[src/rtl/mu_pixel_pack_if.sv]
// Pixel-in / packed-word-out handshake bundle for mu_pixel_pack.
// The master side is the packer; the slave side is the pixel source plus FIFO write port.
interface mu_pixel_pack_if #(
   parameter int unsigned PW = 16
);
   localparam int unsigned OW = 2 * PW + 3;

   logic [PW-1:0] in_data;
   logic          in_sof;
   logic          in_eol;
   logic          in_valid;
   logic          in_ready;
   logic [OW-1:0] out_data;
   logic          out_valid;
   logic          out_ready;

   modport master (
      input  in_data, in_sof, in_eol, in_valid, out_ready,
      output in_ready, out_data, out_valid
   );

   modport slave (
      output in_data, in_sof, in_eol, in_valid, out_ready,
      input  in_ready, out_data, out_valid
   );
endinterface

[src/rtl/mu_pixel_pack.sv]
// Packs sensor pixel pairs into {half, sof, eol, lane1, lane0} words for the FIFO
// write port, and measures line length / flags SOF arriving mid-word.
module mu_pixel_pack #(
   parameter int unsigned   PW  = 16,
   parameter int unsigned   LW  = 10,
   parameter logic [PW-1:0] PAD = {PW{1'b0}}
) (
   input  logic                  clk,
   input  logic                  rst,
   mu_pixel_pack_if.master       bus,
   output logic [LW-1:0]         line_len,
   output logic                  line_len_valid,
   output logic                  err_sof_mid
);
   localparam int unsigned OW      = 2 * PW + 3;
   localparam logic [LW-1:0] CNT_MAX = {LW{1'b1}};
   localparam logic [LW-1:0] CNT_ONE = {{(LW-1){1'b0}}, 1'b1};

   typedef enum logic {
      EMPTY = 1'b0,
      HALF  = 1'b1
   } state_t;

   state_t        state_r;
   state_t        state_next_s;
   logic [PW-1:0] hold_data_r;
   logic          hold_sof_r;
   logic [OW-1:0] out_data_r;
   logic          out_valid_r;
   logic [OW-1:0] word_s;
   logic          load_s;
   logic          flush_s;
   logic          slot_free_s;
   logic          in_ready_s;
   logic          accept_s;
   logic [LW-1:0] cnt_r;
   logic [LW-1:0] cnt_step_s;
   logic [LW-1:0] line_len_r;
   logic          line_len_valid_r;
   logic          err_sof_mid_r;

   // An SOF pixel is refused while a lane0 pixel is held; that cycle flushes instead.
   assign slot_free_s = !out_valid_r || bus.out_ready;
   assign in_ready_s  = slot_free_s && !((state_r == HALF) && bus.in_valid && bus.in_sof);
   assign accept_s    = bus.in_valid && in_ready_s;

   assign bus.in_ready    = in_ready_s;
   assign bus.out_data    = out_data_r;
   assign bus.out_valid   = out_valid_r;
   assign line_len        = line_len_r;
   assign line_len_valid  = line_len_valid_r;
   assign err_sof_mid     = err_sof_mid_r;

   // Next-state and output-word selection for the half-word packer.
   always_comb begin
      state_next_s = state_r;
      load_s       = 1'b0;
      flush_s      = 1'b0;
      word_s       = {OW{1'b0}};
      case (state_r)
         EMPTY: begin
            if (accept_s) begin
               if (bus.in_eol) begin
                  load_s = 1'b1;
                  word_s = {1'b1, bus.in_sof, 1'b1, PAD, bus.in_data};
               end else begin
                  state_next_s = HALF;
               end
            end else begin
               state_next_s = EMPTY;
            end
         end
         HALF: begin
            if (accept_s) begin
               load_s       = 1'b1;
               word_s       = {1'b0, hold_sof_r, bus.in_eol, bus.in_data, hold_data_r};
               state_next_s = EMPTY;
            end else if (bus.in_valid && bus.in_sof && slot_free_s) begin
               load_s       = 1'b1;
               flush_s      = 1'b1;
               word_s       = {1'b1, hold_sof_r, 1'b1, PAD, hold_data_r};
               state_next_s = EMPTY;
            end else begin
               state_next_s = HALF;
            end
         end
         default: begin
            state_next_s = EMPTY;
         end
      endcase
   end

   // Line counter step: SOF restarts at one, otherwise saturating increment.
   always_comb begin
      cnt_step_s = cnt_r;
      if (bus.in_sof) begin
         cnt_step_s = CNT_ONE;
      end else if (cnt_r == CNT_MAX) begin
         cnt_step_s = CNT_MAX;
      end else begin
         cnt_step_s = cnt_r + CNT_ONE;
      end
   end

   // Packer state register.
   always_ff @(posedge clk) begin
      if (rst) begin
         state_r <= EMPTY;
      end else begin
         state_r <= state_next_s;
      end
   end

   // Hold register, output word register and line statistics.
   always_ff @(posedge clk) begin
      if (rst) begin
         hold_data_r      <= {PW{1'b0}};
         hold_sof_r       <= 1'b0;
         out_data_r       <= {OW{1'b0}};
         out_valid_r      <= 1'b0;
         cnt_r            <= {LW{1'b0}};
         line_len_r       <= {LW{1'b0}};
         line_len_valid_r <= 1'b0;
         err_sof_mid_r    <= 1'b0;
      end else begin
         line_len_valid_r <= 1'b0;
         err_sof_mid_r    <= flush_s;
         if (accept_s && (state_r == EMPTY) && !bus.in_eol) begin
            hold_data_r <= bus.in_data;
            hold_sof_r  <= bus.in_sof;
         end
         if (load_s) begin
            out_data_r  <= word_s;
            out_valid_r <= 1'b1;
         end else if (bus.out_ready) begin
            out_valid_r <= 1'b0;
         end
         if (accept_s) begin
            if (bus.in_eol) begin
               line_len_r       <= cnt_step_s;
               line_len_valid_r <= 1'b1;
               cnt_r            <= {LW{1'b0}};
            end else begin
               cnt_r <= cnt_step_s;
            end
         end
      end
   end
endmodule
[src/flat_wrapper.sv]
// flat-port wrapper written by rule: the top's interface ports become plain ports
module mu_pixel_pack_flat 
#(
   parameter int unsigned   PW  = 16,
   parameter int unsigned   LW  = 10,
   parameter logic [PW-1:0] PAD = {PW{1'b0}}
)
  (clk, rst, line_len, line_len_valid, err_sof_mid, bus_in_data, bus_in_sof, bus_in_eol, bus_in_valid, bus_out_ready, bus_in_ready, bus_out_data, bus_out_valid);
  mu_pixel_pack_if #(.PW(PW)) bus_i ();
  input  logic clk;
  input  logic rst;
  output logic [LW-1:0] line_len;
  output logic line_len_valid;
  output logic err_sof_mid;
  input wire logic [$bits(bus_i.in_data)-1:0] bus_in_data;
  input wire logic [$bits(bus_i.in_sof)-1:0] bus_in_sof;
  input wire logic [$bits(bus_i.in_eol)-1:0] bus_in_eol;
  input wire logic [$bits(bus_i.in_valid)-1:0] bus_in_valid;
  input wire logic [$bits(bus_i.out_ready)-1:0] bus_out_ready;
  output wire logic [$bits(bus_i.in_ready)-1:0] bus_in_ready;
  output wire logic [$bits(bus_i.out_data)-1:0] bus_out_data;
  output wire logic [$bits(bus_i.out_valid)-1:0] bus_out_valid;
  assign bus_i.in_data = bus_in_data;
  assign bus_i.in_sof = bus_in_sof;
  assign bus_i.in_eol = bus_in_eol;
  assign bus_i.in_valid = bus_in_valid;
  assign bus_i.out_ready = bus_out_ready;
  assign bus_in_ready = bus_i.in_ready;
  assign bus_out_data = bus_i.out_data;
  assign bus_out_valid = bus_i.out_valid;
  mu_pixel_pack #(.PW(PW), .LW(LW), .PAD(PAD)) u_core (.clk(clk), .rst(rst), .bus(bus_i), .line_len(line_len), .line_len_valid(line_len_valid), .err_sof_mid(err_sof_mid));
endmodule
[config.mk]
export PLATFORM = asap7
export DESIGN_NAME = mu_pixel_pack_flat
export DESIGN_NICKNAME = d
export VERILOG_FILES = /design/src/rtl/mu_pixel_pack_if.sv /design/src/rtl/mu_pixel_pack.sv /design/src/flat_wrapper.sv
export SDC_FILE = /design/constraint.sdc
export NUM_CORES = 1
export LEC_CHECK = 0
export ABC_AREA = 1
export BUFFER_PORTS_ARGS = -buffer_cell BUFx4_ASAP7_75t_R
export CORE_MARGIN = 1
export CORE_UTILIZATION = 40
export CORNER = TC
export CTS_CLUSTER_DIAMETER = 8
export DETAILED_ROUTE_END_ITERATION = 8
export PLACE_DENSITY = 0.6
export SETUP_SLACK_MARGIN = 2.0
export SLEW_MARGIN = 5
export SYNTH_ARGS = -nofsm -noshare
export SYNTH_HDL_FRONTEND = slang
export SYNTH_SLANG_ARGS = --single-unit
[constraint.sdc]
# times in ps, capacitances in fF
create_clock -name clk -period 255 [get_ports clk]
set_input_delay 25.5 -clock clk [delete_from_list [all_inputs] [get_ports clk]]
set_output_delay 25.5 -clock clk [all_outputs]
set_load 0.5 [all_outputs]
## Yosys cells after proc, flatten, opt, wreduce, memory -nomap -nowiden

Cells that the tools add are included.

| word-level totals | value |
|---|---|
| register bits | 76 |
| input bits | 22 |
| output and inout port bits | 49 |
| word-level logic and storage cells | 47 |

| cells by class | value |
|---|---|
| add/subtract/negate cells | 1 |
| equal/unequal tests | 1 |
| muxes and demuxes | 20 |
| bitwise operators | 1 |
| reductions and logical operators | 15 |

Operators by type and width:

| kind | count |
|---|---|
| $mux 35 | 4 |
| $pmux 35 s2 | 1 |
| $mux 10 | 3 |
| $add 10x1->10 const B | 1 |
| $eq 10x10->1 const B | 1 |
| $mux 1 | 10 |
| $logic_and 1x1->1 | 8 |
| $pmux 1 s2 | 2 |
| $logic_not 1->1 | 3 |
| $reduce_or 3->1 | 1 |
| $reduce_and 2->1 | 1 |
| $reduce_bool 2->1 | 1 |
| $logic_or 1x1->1 | 1 |
| $not 1->1 | 1 |

## Depth between registers and ports, before layout

Gate-level depths: netlist (run 1).

| depth | value |
|---|---|
| word-level depth | 8 |
| gate-level depth with buffers | 9 |
| mapped depth without buffers | 8 |

## Worst setup path before layout (run 1)

No wires, ideal clock.

| timing path | value |
|---|---|
| kind | reg-to-reg |
| start point | reg u_core.state_r |
| end point | reg u_core.out_data_r[20] (netlist: u_core.bus.out_data[20]) |
| arrival time | 252.8 ps |
| slack | -15.9 ps |
| stages on the path, launching flop included | 10 |
| path buffers | 1 |
| cells stage by stage | DFFHQNx1 INVx2 NAND2x2 NAND2x2 INVx3 NAND2x2 NAND2x2 BUFx4f NOR2x1 OA21x2 |

| between the ends | value |
|---|---|
| cells in the longest elaborated chain, start to end | 7 |
| elaborated cells on any way between the ends | 12 |
| those cells by class | 6 x mux; 1 x bitwise; 5 x reduce/logical |

Ends and longest elaborated chain:

| what | line | RTL |
|---|---|---|
| start: declaration | mu_pixel_pack.sv:24 | `state_t state_r;` |
| start signal: assignment | mu_pixel_pack.sv:110 | `state_r <= state_next_s;` |
| $logic_and 1x1->1 (2 in a row) | mu_pixel_pack.sv:44 | `assign in_ready_s = slot_free_s && !((state_r == HALF) && bus.in_valid && bus.in_sof);` |
| $logic_not 1->1 | mu_pixel_pack.sv:44 |  |
| $logic_and 1x1->1 | mu_pixel_pack.sv:44 |  |
| $logic_and 1x1->1 | mu_pixel_pack.sv:45 | `assign accept_s = bus.in_valid && in_ready_s;` |
| $mux 35 (tied with other cells) | mu_pixel_pack.sv:74 | `if (accept_s) begin` |
| $pmux 35 s2 / $pmux 1 s2 (equally long branches) | mu_pixel_pack.sv:60 | `case (state_r)` |
| end signal: assignment | mu_pixel_pack.sv:119 | `out_data_r <= {OW{1'b0}};` |
| end signal: assignment | mu_pixel_pack.sv:133 | `out_data_r <= word_s;` |
| end: declaration | mu_pixel_pack.sv:28 | `logic [OW-1:0] out_data_r;` |

Parallel ways exist; a longest one is shown, timed or not.
A chain may end at the register's enable or synchronous reset.

## Worst setup path in the final report (run 1)

| timing path | value |
|---|---|
| start point | reg u_core.state_r |
| end point | out bus_in_ready |

| between the ends | value |
|---|---|
| cells in the longest elaborated chain, start to end | 4 |

Ends and longest elaborated chain:

| what | line | RTL |
|---|---|---|
| $logic_and 1x1->1 (2 in a row) | mu_pixel_pack.sv:44 |  |
| $logic_not 1->1 | mu_pixel_pack.sv:44 |  |
| $logic_and 1x1->1 | mu_pixel_pack.sv:44 |  |
| end: declaration | flat_wrapper.sv:20 | `output wire logic [$bits(bus_i.in_ready)-1:0] bus_in_ready;` |

No other way between the ends.

==> results.md, run 1 <==
- Synth-to-Final Area Change: 25.20%
- # nets final: 601
- Most common cell after layout, fill and taps aside: INVx1
- Fin crit share: 95.89%
- Most frequent cells in the layout: INVx1, BUFx4, DFFHQNx1, AOI21x1, NAND2x1
- Arrival time worst endpoint: 219 ps
- # setup viols final: 0
- Fmax: 4.090 GHz
- Placed cell count: 633
- Later-pin clock latency in the skew report: 64 ps
- Total Routing Usage GR: 7.565%
- Sink Count: 76
- Clock Path Buffers: 2
- Tmin final: 244.5 ps
- Vias post-DR: 3,998
- Leak: 69.64 nW
- I/O pin cnt: 71
- Core Box Area: 137.9 sq um
- Die ar.: 193.4 sq um
- Max Slew Vio Count: 0
- Post-Route WL: 1113 um
- Fin area: 70.99 sq um
- RePlAce Congestion: 0.5571
- Synth unique cells: 26
- Min setup slack post-route: 10.47 ps
- Initial drt markers: 60
- N_diodes: 0
- Syn Inst Count: 469
- Max-cap viol count: 0
- CTS H-Tree Depth: 3
- Chip width: 13.91 um
- WL/cell: 1.664 um
- YS warnings: 1
- Worst vdd ir: 3.294 mV
- Avg Inst Size Synth: 0.1209 sq um
- Clock slew at reported path FFs: 24 ps
- DP Worst Slack: 6.191 ps
- Final Skew: 3.958 ps
- DRT Pass-1 Iters: 3
- Root Driver: BUFx4
- CTS Buf Count: 9
- Pwr dens: 10,720 mW/mm^2
- Dpl cell area: 67.72 sq um
- CP max FO: 3
- Non-filler instance count after layout: 669
- Dpl hpwl: 845.7 um
- Vias per cell: 5.976
- CP Launch Type: register
- Slew HR: 67.07%
- Largest net degree at the start of global routing: 46
- CTS tree: built
- Final hold slack: 5.622 ps
- Core Rows: 43
- Final-report hold violation count: 0
- Status: finished, final reports clean
- Initial Util: 41.11%
- Residual DRC count: 0
- Synthesized cell area: 56.70 sq um
- Height of the chip: 13.91 um
- CP max-delay cell: DFFHQNx1
- Vias in the first global route: 3,868
- CP Data Required Time: 230 ps
- RSZ-0062 raised after global routing: true
- Remaining antenna violation count after routing: 0
- Crit path cell chain: INVx2 > NAND2x2 > BUFx6f > NOR2x2 > NOR2x1 > BUFx4f
- Tightest Hold Check Type: in -> reg
- Share of cells above drive strength 1: 36.36%
- Kind of end point of the critical path: output port
- Syn nets: 491
- #FFs+latches synth: 76
- Register area share after synthesis: 39.08%
- PortBufs: 70
- Setup Crit Path Kind: reg -> out
- Actual slew at the worst max-slew pin: 105.4 ps
- Max incr delay on CP: 60 ps
- Global-route wire length before repair: 1882 um
- GRT overflow: 0
[flip-flops by register name, indices dropped and copies added (netlist names)]
name,flops
u_core.line_len,10
u_core.err_sof_mid,1
u_core.bus.out_data,35
u_core.hold_data_r,16
u_core.line_len_valid,1
u_core.state_r,1
u_core.hold_sof_r,1
u_core.cnt_r,10
u_core.bus.out_valid,1
[through the flow]
step / setup TNS (ps) / power [mW] / util, %
detailed placement: 0 / 0.5539 / 49.10
finish: 0 / 0.7611 / 51.47
global placement: 0 / 0.5531 / 49.10
floorplan: -500.1 / 0.5035 / -
global route: -1.972 / 0.7876 / 51.47
CTS: 0 / 0.7656 / 51.17
[Yosys cell counts (all sizes together)]
library cell / instances / share of area [%]
AOI21: 63 / 13
NAND2: 45 / 7.4
AO21: 7 / 1.1
AND2: 19 / 3.0
NOR2: 30 / 4.7
DFFHQN: 76 / 39
BUF: 26 / 4.4
OR3: 12 / 1.9
XOR2: 3 / 0.85
AOI22: 1 / 0.26
XNOR2: 1 / 0.28
OA211: 1 / 0.21
NAND3: 3 / 0.85
OA21: 37 / 6.7
INV: 98 / 7.7
OAI21: 29 / 6.0
AND3: 18 / 2.8
[final cells by class]
type,instances,area [sq um]
fillers,732,66.94
clock inverters,1,0.07290
repair buffers,125,12.26
well taps,86,2.508
multi-input cells,269,28.17
clock buffers,14,1.458
inverters,98,4.359
flip-flops and latches,76,22.16
[worst max-delay path, delay by kind of cell (launching register included)]
family                 cells  cell delay (ps)
buffers and inverters      3               55
DFF                        1               60
and+or+nand+nor            3               40
[power breakdown]
part | internal (mW) | leakage, nW | switching, mW
sequential | 0.377 | 16.9 | 0.00718
clock | 0.0999 | 1.80 | 0.116
combinational | 0.0775 | 51.0 | 0.0832
total | 0.554 | 69.6 | 0.207
[final timing paths]
kind	to	start	cells past startpoint	slack, ps
max	bus_in_ready	u_core.state_r	6	10
min	u_core.hold_data_r[0]	bus_in_data[0]	4	6
max reg2reg	u_core.bus.out_data[15]	u_core.bus.out_valid	10	10
min reg2reg	u_core.bus.out_data[33]	u_core.bus.out_data[33]	2	67
[kinds of logic after synthesis]
family	after synthesis	synth area share, %
buf+inv	124	12.06
compound gates	138	27.13
simple gates	127	20.60
flops	76	39.08
xor+xnor	4	1.131
[what timing repair did]
item / 4_1_cts / 5_1_grt
setup buffers: 1 / 4
pin swaps: 1 / 2
resized for setup: 2 / 1
hold endpoints to repair: 32 / 0
hold buffers: 16 / 0
endpoints found under the setup margin: 1 / 28
[layer usage]
layer | GRT usage, % | share of wire, % | wire length, um
M7 | 0 | 0 | 0
M4 | 2.380 | 6.7 | 75
M3 | 14.08 | 46 | 513
M5 | 3.189 | 4.1 | 46
M2 | 17.54 | 43 | 477
M6 | 0 | 0 | 0
Note: power is estimated with default switching activity, not from simulation.
==> run 2, diff against run 1 <==
PLACE_DENSITY = 0.57   (was 0.6)
clock period = 275 ps   (was 255 ps; I/O delays follow)
==> run 2 against run 1 <==
Sequential power shrank 7.3%. Flip-flop and latch count stayed put. Largest power group unchanged. Die area did not move. Sequential share of layout area up 0.60 points. First-iteration DRC count up 67%. Clock-buffer cell count decreased by 1. Critical endpoint is now u_core.hold_data_r[14]. Global-route usage fell by 0.10 points. Highest routed layer unchanged. Hold slack gained 0.27 ps. Final cell count decreased by 2.4%. Utilization down 0.97 points. Worst setup slack got worse by 3.4 ps.
==> results.md, run 2 (synthesized netlist as in run 1, its figures left out) <==
- Top cell by count, worst path: NAND2x2
- RePlAce Congestion: 0.5337 (-4.2%)
- Initial drt markers: 100 (+67%)
- Worst Reg-to-Reg Cells: 7 (-3)
- CTS tree: built
- Overall power: 767.9 uW (+0.89%)
- Remaining antenna violation count after routing: 0 (unchanged)
- Final Skew: 4.072 ps (+0.1139 ps)
- Final hold slack: 5.893 ps (+0.2708 ps)
- Clock Path Buffers: 2 (unchanged)
- Fin crit share: 97.43%
- Hold Path Depth: 3 (-1)
- Hold wc startpoint: bus_in_sof
- Vias post-DR: 3,961 (-0.93%)
- CP Data Required Time: 325 ps (+96 ps)
- WL/cell: 1.718 um (+3.3%)
- FF-to-FF End: u_core.hold_data_r[14]
- Total Routing Usage GR: 7.463% (-0.10 points)
- WHS Endpoint: u_core.bus.out_data[33]
- Actual slew at the worst max-slew pin: 103.5 ps (-1.892 ps)
- Synth-to-Final Area Change: 22.83%
- Status: finished, final reports clean
- I/O pin cnt: 71 (unchanged)
- Worst R2R Setup Slack: 7 ps (-3 ps)
- Later-pin clock latency in the skew report: 65 ps (about the same)
- CTS H-Tree Depth: 3 (unchanged)
- Sink Count: 76 (unchanged)
- Max reg flops: 35 (unchanged)
- Pwr dens: 11,030 mW/mm^2 (+2.8%)
- # setup viols final: 0 (unchanged)
- Global-route wire length before repair: 1838 um (-2.3%)
- Setup Crit Path Kind: reg -> reg
- Fmax: 3.732 GHz
- Slew HR: 67.67% (+0.59 points)
- Crit path cell chain: INVx2 > NAND2x2 > NAND2x2 > NOR2x1 > AND2x4 > OAI21x1 > AOI21x1
- Final-report hold violation count: 0 (unchanged)
- Setup tns final: 0 ps (unchanged)
- Min setup slack post-route: 7.059 ps (-3.416 ps)
- Initial Util: 41.11% (unchanged)
- Residual DRC count: 0 (unchanged)
- Vias per cell: 6.066 (+1.5%)
- # nets final: 584 (-2.8%)
- CTS Buf Count: 9 (unchanged)
- CP max-delay cell: DFFHQNx1
- Dpl hpwl: 784.2 um (-7.3%)
- Vias in the first global route: 3,878 (+0.26%)
- Height of the chip: 13.91 um (unchanged)
- Max-cap viol count: 0 (unchanged)
- Most frequent cells in the layout: INVx1, BUFx4, DFFHQNx1, AOI21x1, NAND2x1
- Leak: 67.52 nW (-3.0%)
- Dpl cell area: 65.54 sq um (-3.2%)
- Reg-to-Reg Start: u_core.state_r
- Worst vdd ir: 3.435 mV (+4.3%)
- Fin area: 69.65 sq um (-1.9%)
- Post-Route WL: 1122 um (+0.81%)
- Layout Utilization: 50.50% (-0.97 points)
- Placed cell count: 616 (-2.7%)
- Tightest Hold Check Type: in -> reg
- PortBufs: 70 (unchanged)
- CP max FO: 34 (+31)
- Max incr delay on CP: 61 ps (about the same)
- Tmin final: 267.9 ps
- Worst Setup SP: u_core.state_r
- Die ar.: 193.4 sq um (unchanged)
- Clock slew at reported path FFs: 26 ps (+2 ps)
- Kind of end point of the critical path: register
- Core Rows: 43 (unchanged)
- N_diodes: 0 (unchanged)
- Largest net degree at the start of global routing: 46 (unchanged)
- Max Slew Vio Count: 0 (unchanged)
- Most common cell after layout, fill and taps aside: INVx1
- RSZ-0062 raised after global routing: false
- Root Driver: BUFx4
- CP Launch Type: register
- Share of cells above drive strength 1: 34.39% (-2.0 points)
- GRT overflow: 0 (unchanged)
- DRT Pass-1 Iters: 3 (unchanged)
- Non-filler instance count after layout: 653 (-2.4%)
- Arrival time worst endpoint: 318 ps (+99 ps)
- Core Box Area: 137.9 sq um (unchanged)
- Chip width: 13.91 um (unchanged)
- DP Worst Slack: 10.91 ps (+4.723 ps)
## run 2: how the worst max path moves through the flow
stage,end,cells after the start
finish,u_core.hold_data_r[14],7
CTS,u_core.bus.out_data[12],8
global placement,u_core.bus.out_data[12],8
detailed placement,u_core.bus.out_data[12],8
global route,u_core.hold_data_r[9],7
floorplan,u_core.bus.out_data[20],9
## run 2: per-layer routing
layer | vias to the layer above | wire length (um) | track usage (%)
M3 | 133 | 529 | 14.26
M6 | 0 | 0 | 0
M2 | 2129 | 481 | 16.88
M7 | - | 0 | 0
M1 | 1645 | - | -
M5 | 0 | 43 | 3.168
M4 | 54 | 68 | 2.318
## run 2: power by group
group | internal [mW] | switching, mW | total (mW)
combinational | 0.0638 | 0.0748 | 0.139
clock | 0.149 | 0.124 | 0.273
sequential | 0.349 | 0.00666 | 0.356
## run 2: critical path: cells and delay by family (launching register included)
family	cells	cell delay, ps
buffers and inverters	1	20
flip-flops	1	61
AO/OA/AOI/OAI	2	38
AND/OR/NAND/NOR	4	118
## run 2: repair_timing
item                                    4_1_cts  5_1_grt
hold buffers                                 16        0
endpoints found under the setup margin        0       17
resized for setup                             0        1
setup buffers                                 0        5
endpoints found under the hold margin        32        0
## run 2: cell type report
class | count | area, sq um
Timing Repair Buffer | 108 | 10.59
Fill cell | 773 | 68.28
Clock buffer | 13 | 2.027
Clock inverter | 3 | 0.2479
Multi-Input combinational cell | 269 | 27.76
Tap cell | 86 | 2.508
Inverter | 98 | 4.359
Sequential cell | 76 | 22.16
==> run 3, diff against run 2 <==
RECOVER_POWER = 25   (was not set)
SETUP_SLACK_MARGIN = not set   (was 2.0)
==> run 3 against run 2 <==
Die area did not move. Critical path depth did not move. Total power barely moved. Highest routed layer unchanged. Design area barely moved. Clock skew barely moved. Largest cell class unchanged. Register-to-register slack barely moved. Largest power group unchanged. Non-clock buffer count did not move. Via count rose by 0.33%. Worst setup slack improved by 0.16 ps. Wire length barely moved. Hold slack improved by 0.32 ps. Sequential share of layout area barely moved.
==> results.md, run 3 (synthesized netlist as in run 1, its figures left out) <==
- Status: finished, final reports clean
- Worst vdd ir: 3.431 mV (-0.10%)
- Slew HR: 67.80% (+0.13 points)
- Height of the chip: 13.91 um (unchanged)
- Setup tns final: 0 ps (unchanged)
- Max incr delay on CP: 61 ps (about the same)
- Tightest Hold Check Type: in -> reg
- Max-cap viol count: 0 (unchanged)
- CP Buf/Inv Count: 1 (unchanged)
- Remaining antenna violation count after routing: 0 (unchanged)
- CP Depth: 7 (unchanged)
- Fin crit share: 97.37% (about the same)
- Core Box Area: 137.9 sq um (unchanged)
- Max Slew Vio Count: 0 (unchanged)
- CTS H-Tree Depth: 3 (unchanged)
- Final-report hold violation count: 0 (unchanged)
- Fmax: 3.734 GHz (about the same)
- Total Routing Usage GR: 7.463% (unchanged)
- CTS tree: built
- Worst Setup SP: u_core.state_r
- Core Rows: 43 (unchanged)
- Reg-to-Reg Start: u_core.state_r
- Fill count: 770 (-0.39%)
- Family with the most delay on the worst path: simple AND/OR/NAND/NOR gates
- Arrival time worst endpoint: 318 ps (about the same)
- Initial Util: 41.11% (unchanged)
- CP Launch Type: register
- Top cell by count, worst path: NAND2x2
- # nets final: 584 (unchanged)
- Crit path cell chain: INVx2 > NAND2x2 > NAND2x2 > NOR2x1 > AND2x4 > OAI21x1 > AOI21x1
- Dpl hpwl: 784.2 um (unchanged)
- Root Driver: BUFx4
- Residual DRC count: 0 (unchanged)
- Final hold slack: 6.210 ps (+0.3172 ps)
- Initial drt markers: 100 (unchanged)
- Actual slew at the worst max-slew pin: 103.1 ps (-0.4187 ps)
- CTS Buf Count: 9 (unchanged)
- PortBufs: 70 (unchanged)
- # setup viols final: 0 (unchanged)
- Tmin final: 267.8 ps (-0.1636 ps)
- Vias per cell: 6.086 (+0.33%)
- Synth-to-Final Area Change: 22.73% (about the same)
- CP Data Required Time: 325 ps (about the same)
- Most frequent cells in the layout: INVx1, BUFx4, DFFHQNx1, AOI21x1, NAND2x1
- DRT Pass-1 Iters: 3 (unchanged)
- Clock Path Buffers: 2 (unchanged)
- RePlAce Congestion: 0.5337 (unchanged)
- Overall power: 767.6 uW (about the same)
- RSZ-0062 raised after global routing: false
- CP max FO: 34 (unchanged)
- Chip width: 13.91 um (unchanged)
- Worst R2R Setup Slack: 7 ps (about the same)
- Seq pwr share: 46.4% (about the same)
- Internal Power: 562.3 uW (about the same)
- Clock network power share: 35.6% (about the same)
- Setup Crit Path Kind: reg -> reg
- Share of cells above drive strength 1: 34.22% (-0.18 points)
- Sink Count: 76 (unchanged)
- FF-to-FF End: u_core.hold_data_r[14]
- Gate power share: 18.1% (about the same)
- Vias post-DR: 3,974 (+0.33%)
- Global-route wire length before repair: 1838 um (unchanged)
- Leak: 67.47 nW (about the same)
- I/O pin cnt: 71 (unchanged)
- Post-Route WL: 1121 um (about the same)
- Vias in the first global route: 3,878 (unchanged)
- Worst Reg-to-Reg Cells: 7 (unchanged)
- Clock slew at reported path FFs: 26 ps (about the same)
- Min setup slack post-route: 7.222 ps (+0.1636 ps)
- GRT overflow: 0 (unchanged)
- DP Worst Slack: 10.91 ps (unchanged)
- Sw power: 205.2 uW (-0.17%)
- Resize count post-CTS: 0 (unchanged)
- Later-pin clock latency in the skew report: 65 ps (about the same)
- Net Sw Frac: 26.73% (-0.033 points)
- Kind of end point of the critical path: register
- CP max-delay cell: DFFHQNx1
- Die ar.: 193.4 sq um (unchanged)
- Crit path capture: u_core.hold_data_r[14]
- N_diodes: 0 (unchanged)
- Largest net degree at the start of global routing: 46 (unchanged)
- Pwr dens: 11,030 mW/mm^2 (about the same)
- Final Skew: 4.055 ps (-0.01716 ps)
- WL/cell: 1.717 um (about the same)
- Most common cell after layout, fill and taps aside: INVx1
- Max reg flops: 35 (unchanged)
run 3: cell count changes in the layout (fill, tap and decap cells not counted):
cell     previous run  this run
NAND2x2             5         4
NAND2x1            40        41
run 3: how the worst min path moves through the flow:
stage	slack, ps	start	cells after the start	end
after global placement	61	bus_in_data[0]	3	u_core.hold_data_r[0]
after global routing	3	bus_in_data[9]	4	u_core.hold_data_r[9]
final	6	bus_in_sof	3	u_core.bus.out_data[33]
after floorplan	32	bus_in_data[10]	2	u_core.hold_data_r[10]
after CTS	3	bus_in_sof	3	u_core.bus.out_data[33]
after detailed placement	61	bus_in_data[0]	3	u_core.hold_data_r[0]
run 3: final cells by class:
| type | count | area (sq um) | share of cell area (%) |
|---|---|---|---|
| Multi-Input combinational cell | 269 | 27.70 | 39.81 |
| Sequential cell | 76 | 22.16 | 31.85 |
| Timing Repair Buffer | 108 | 10.59 | 15.21 |
| Inverter | 98 | 4.359 | 6.264 |
| Tap cell | 86 | 2.508 | 3.604 |
| Clock buffer | 13 | 2.027 | 2.912 |
| Clock inverter | 3 | 0.2479 | 0.3562 |
run 3: power groups by stage:
stage / clock network, mW / logic (mW) / registers [mW]
finish: 0.273 / 0.139 / 0.356
global route: 0.288 / 0.147 / 0.357
CTS: 0.277 / 0.137 / 0.356
detailed placement: 0 / 0.133 / 0.370
global placement: 0 / 0.132 / 0.370
floorplan: 0 / 0.0944 / 0.369
run 3: worst min-delay path: stages:
cell     delay [ps]
BUFx4            31
AOI22x1          15
AOI21x1          11
run 3: what timing repair did:
action	4_1_cts	5_1_grt
endpoints found under the hold margin	32	0
hold buffers	16	0
setup buffers	0	5
endpoints found under the setup margin	0	4
run 3: metal layers:
layer	routed length, um	global-route usage (%)	vias to the layer above
M3	525	14.26	138
M7	0	0	-
M5	43	3.168	0
M4	67	2.318	56
M1	-	-	1645
M2	484	16.88	2135
M6	0	0	0
run 3: stage by stage:
stage	instance area [sq um]	instances	util (%)
after floorplan	56.70	469	-
after global placement	65.54	616	47.52
after detailed placement	65.54	616	47.52
after CTS	68.98	648	50.01
after global routing	69.59	653	50.45
final	69.59	653	50.45
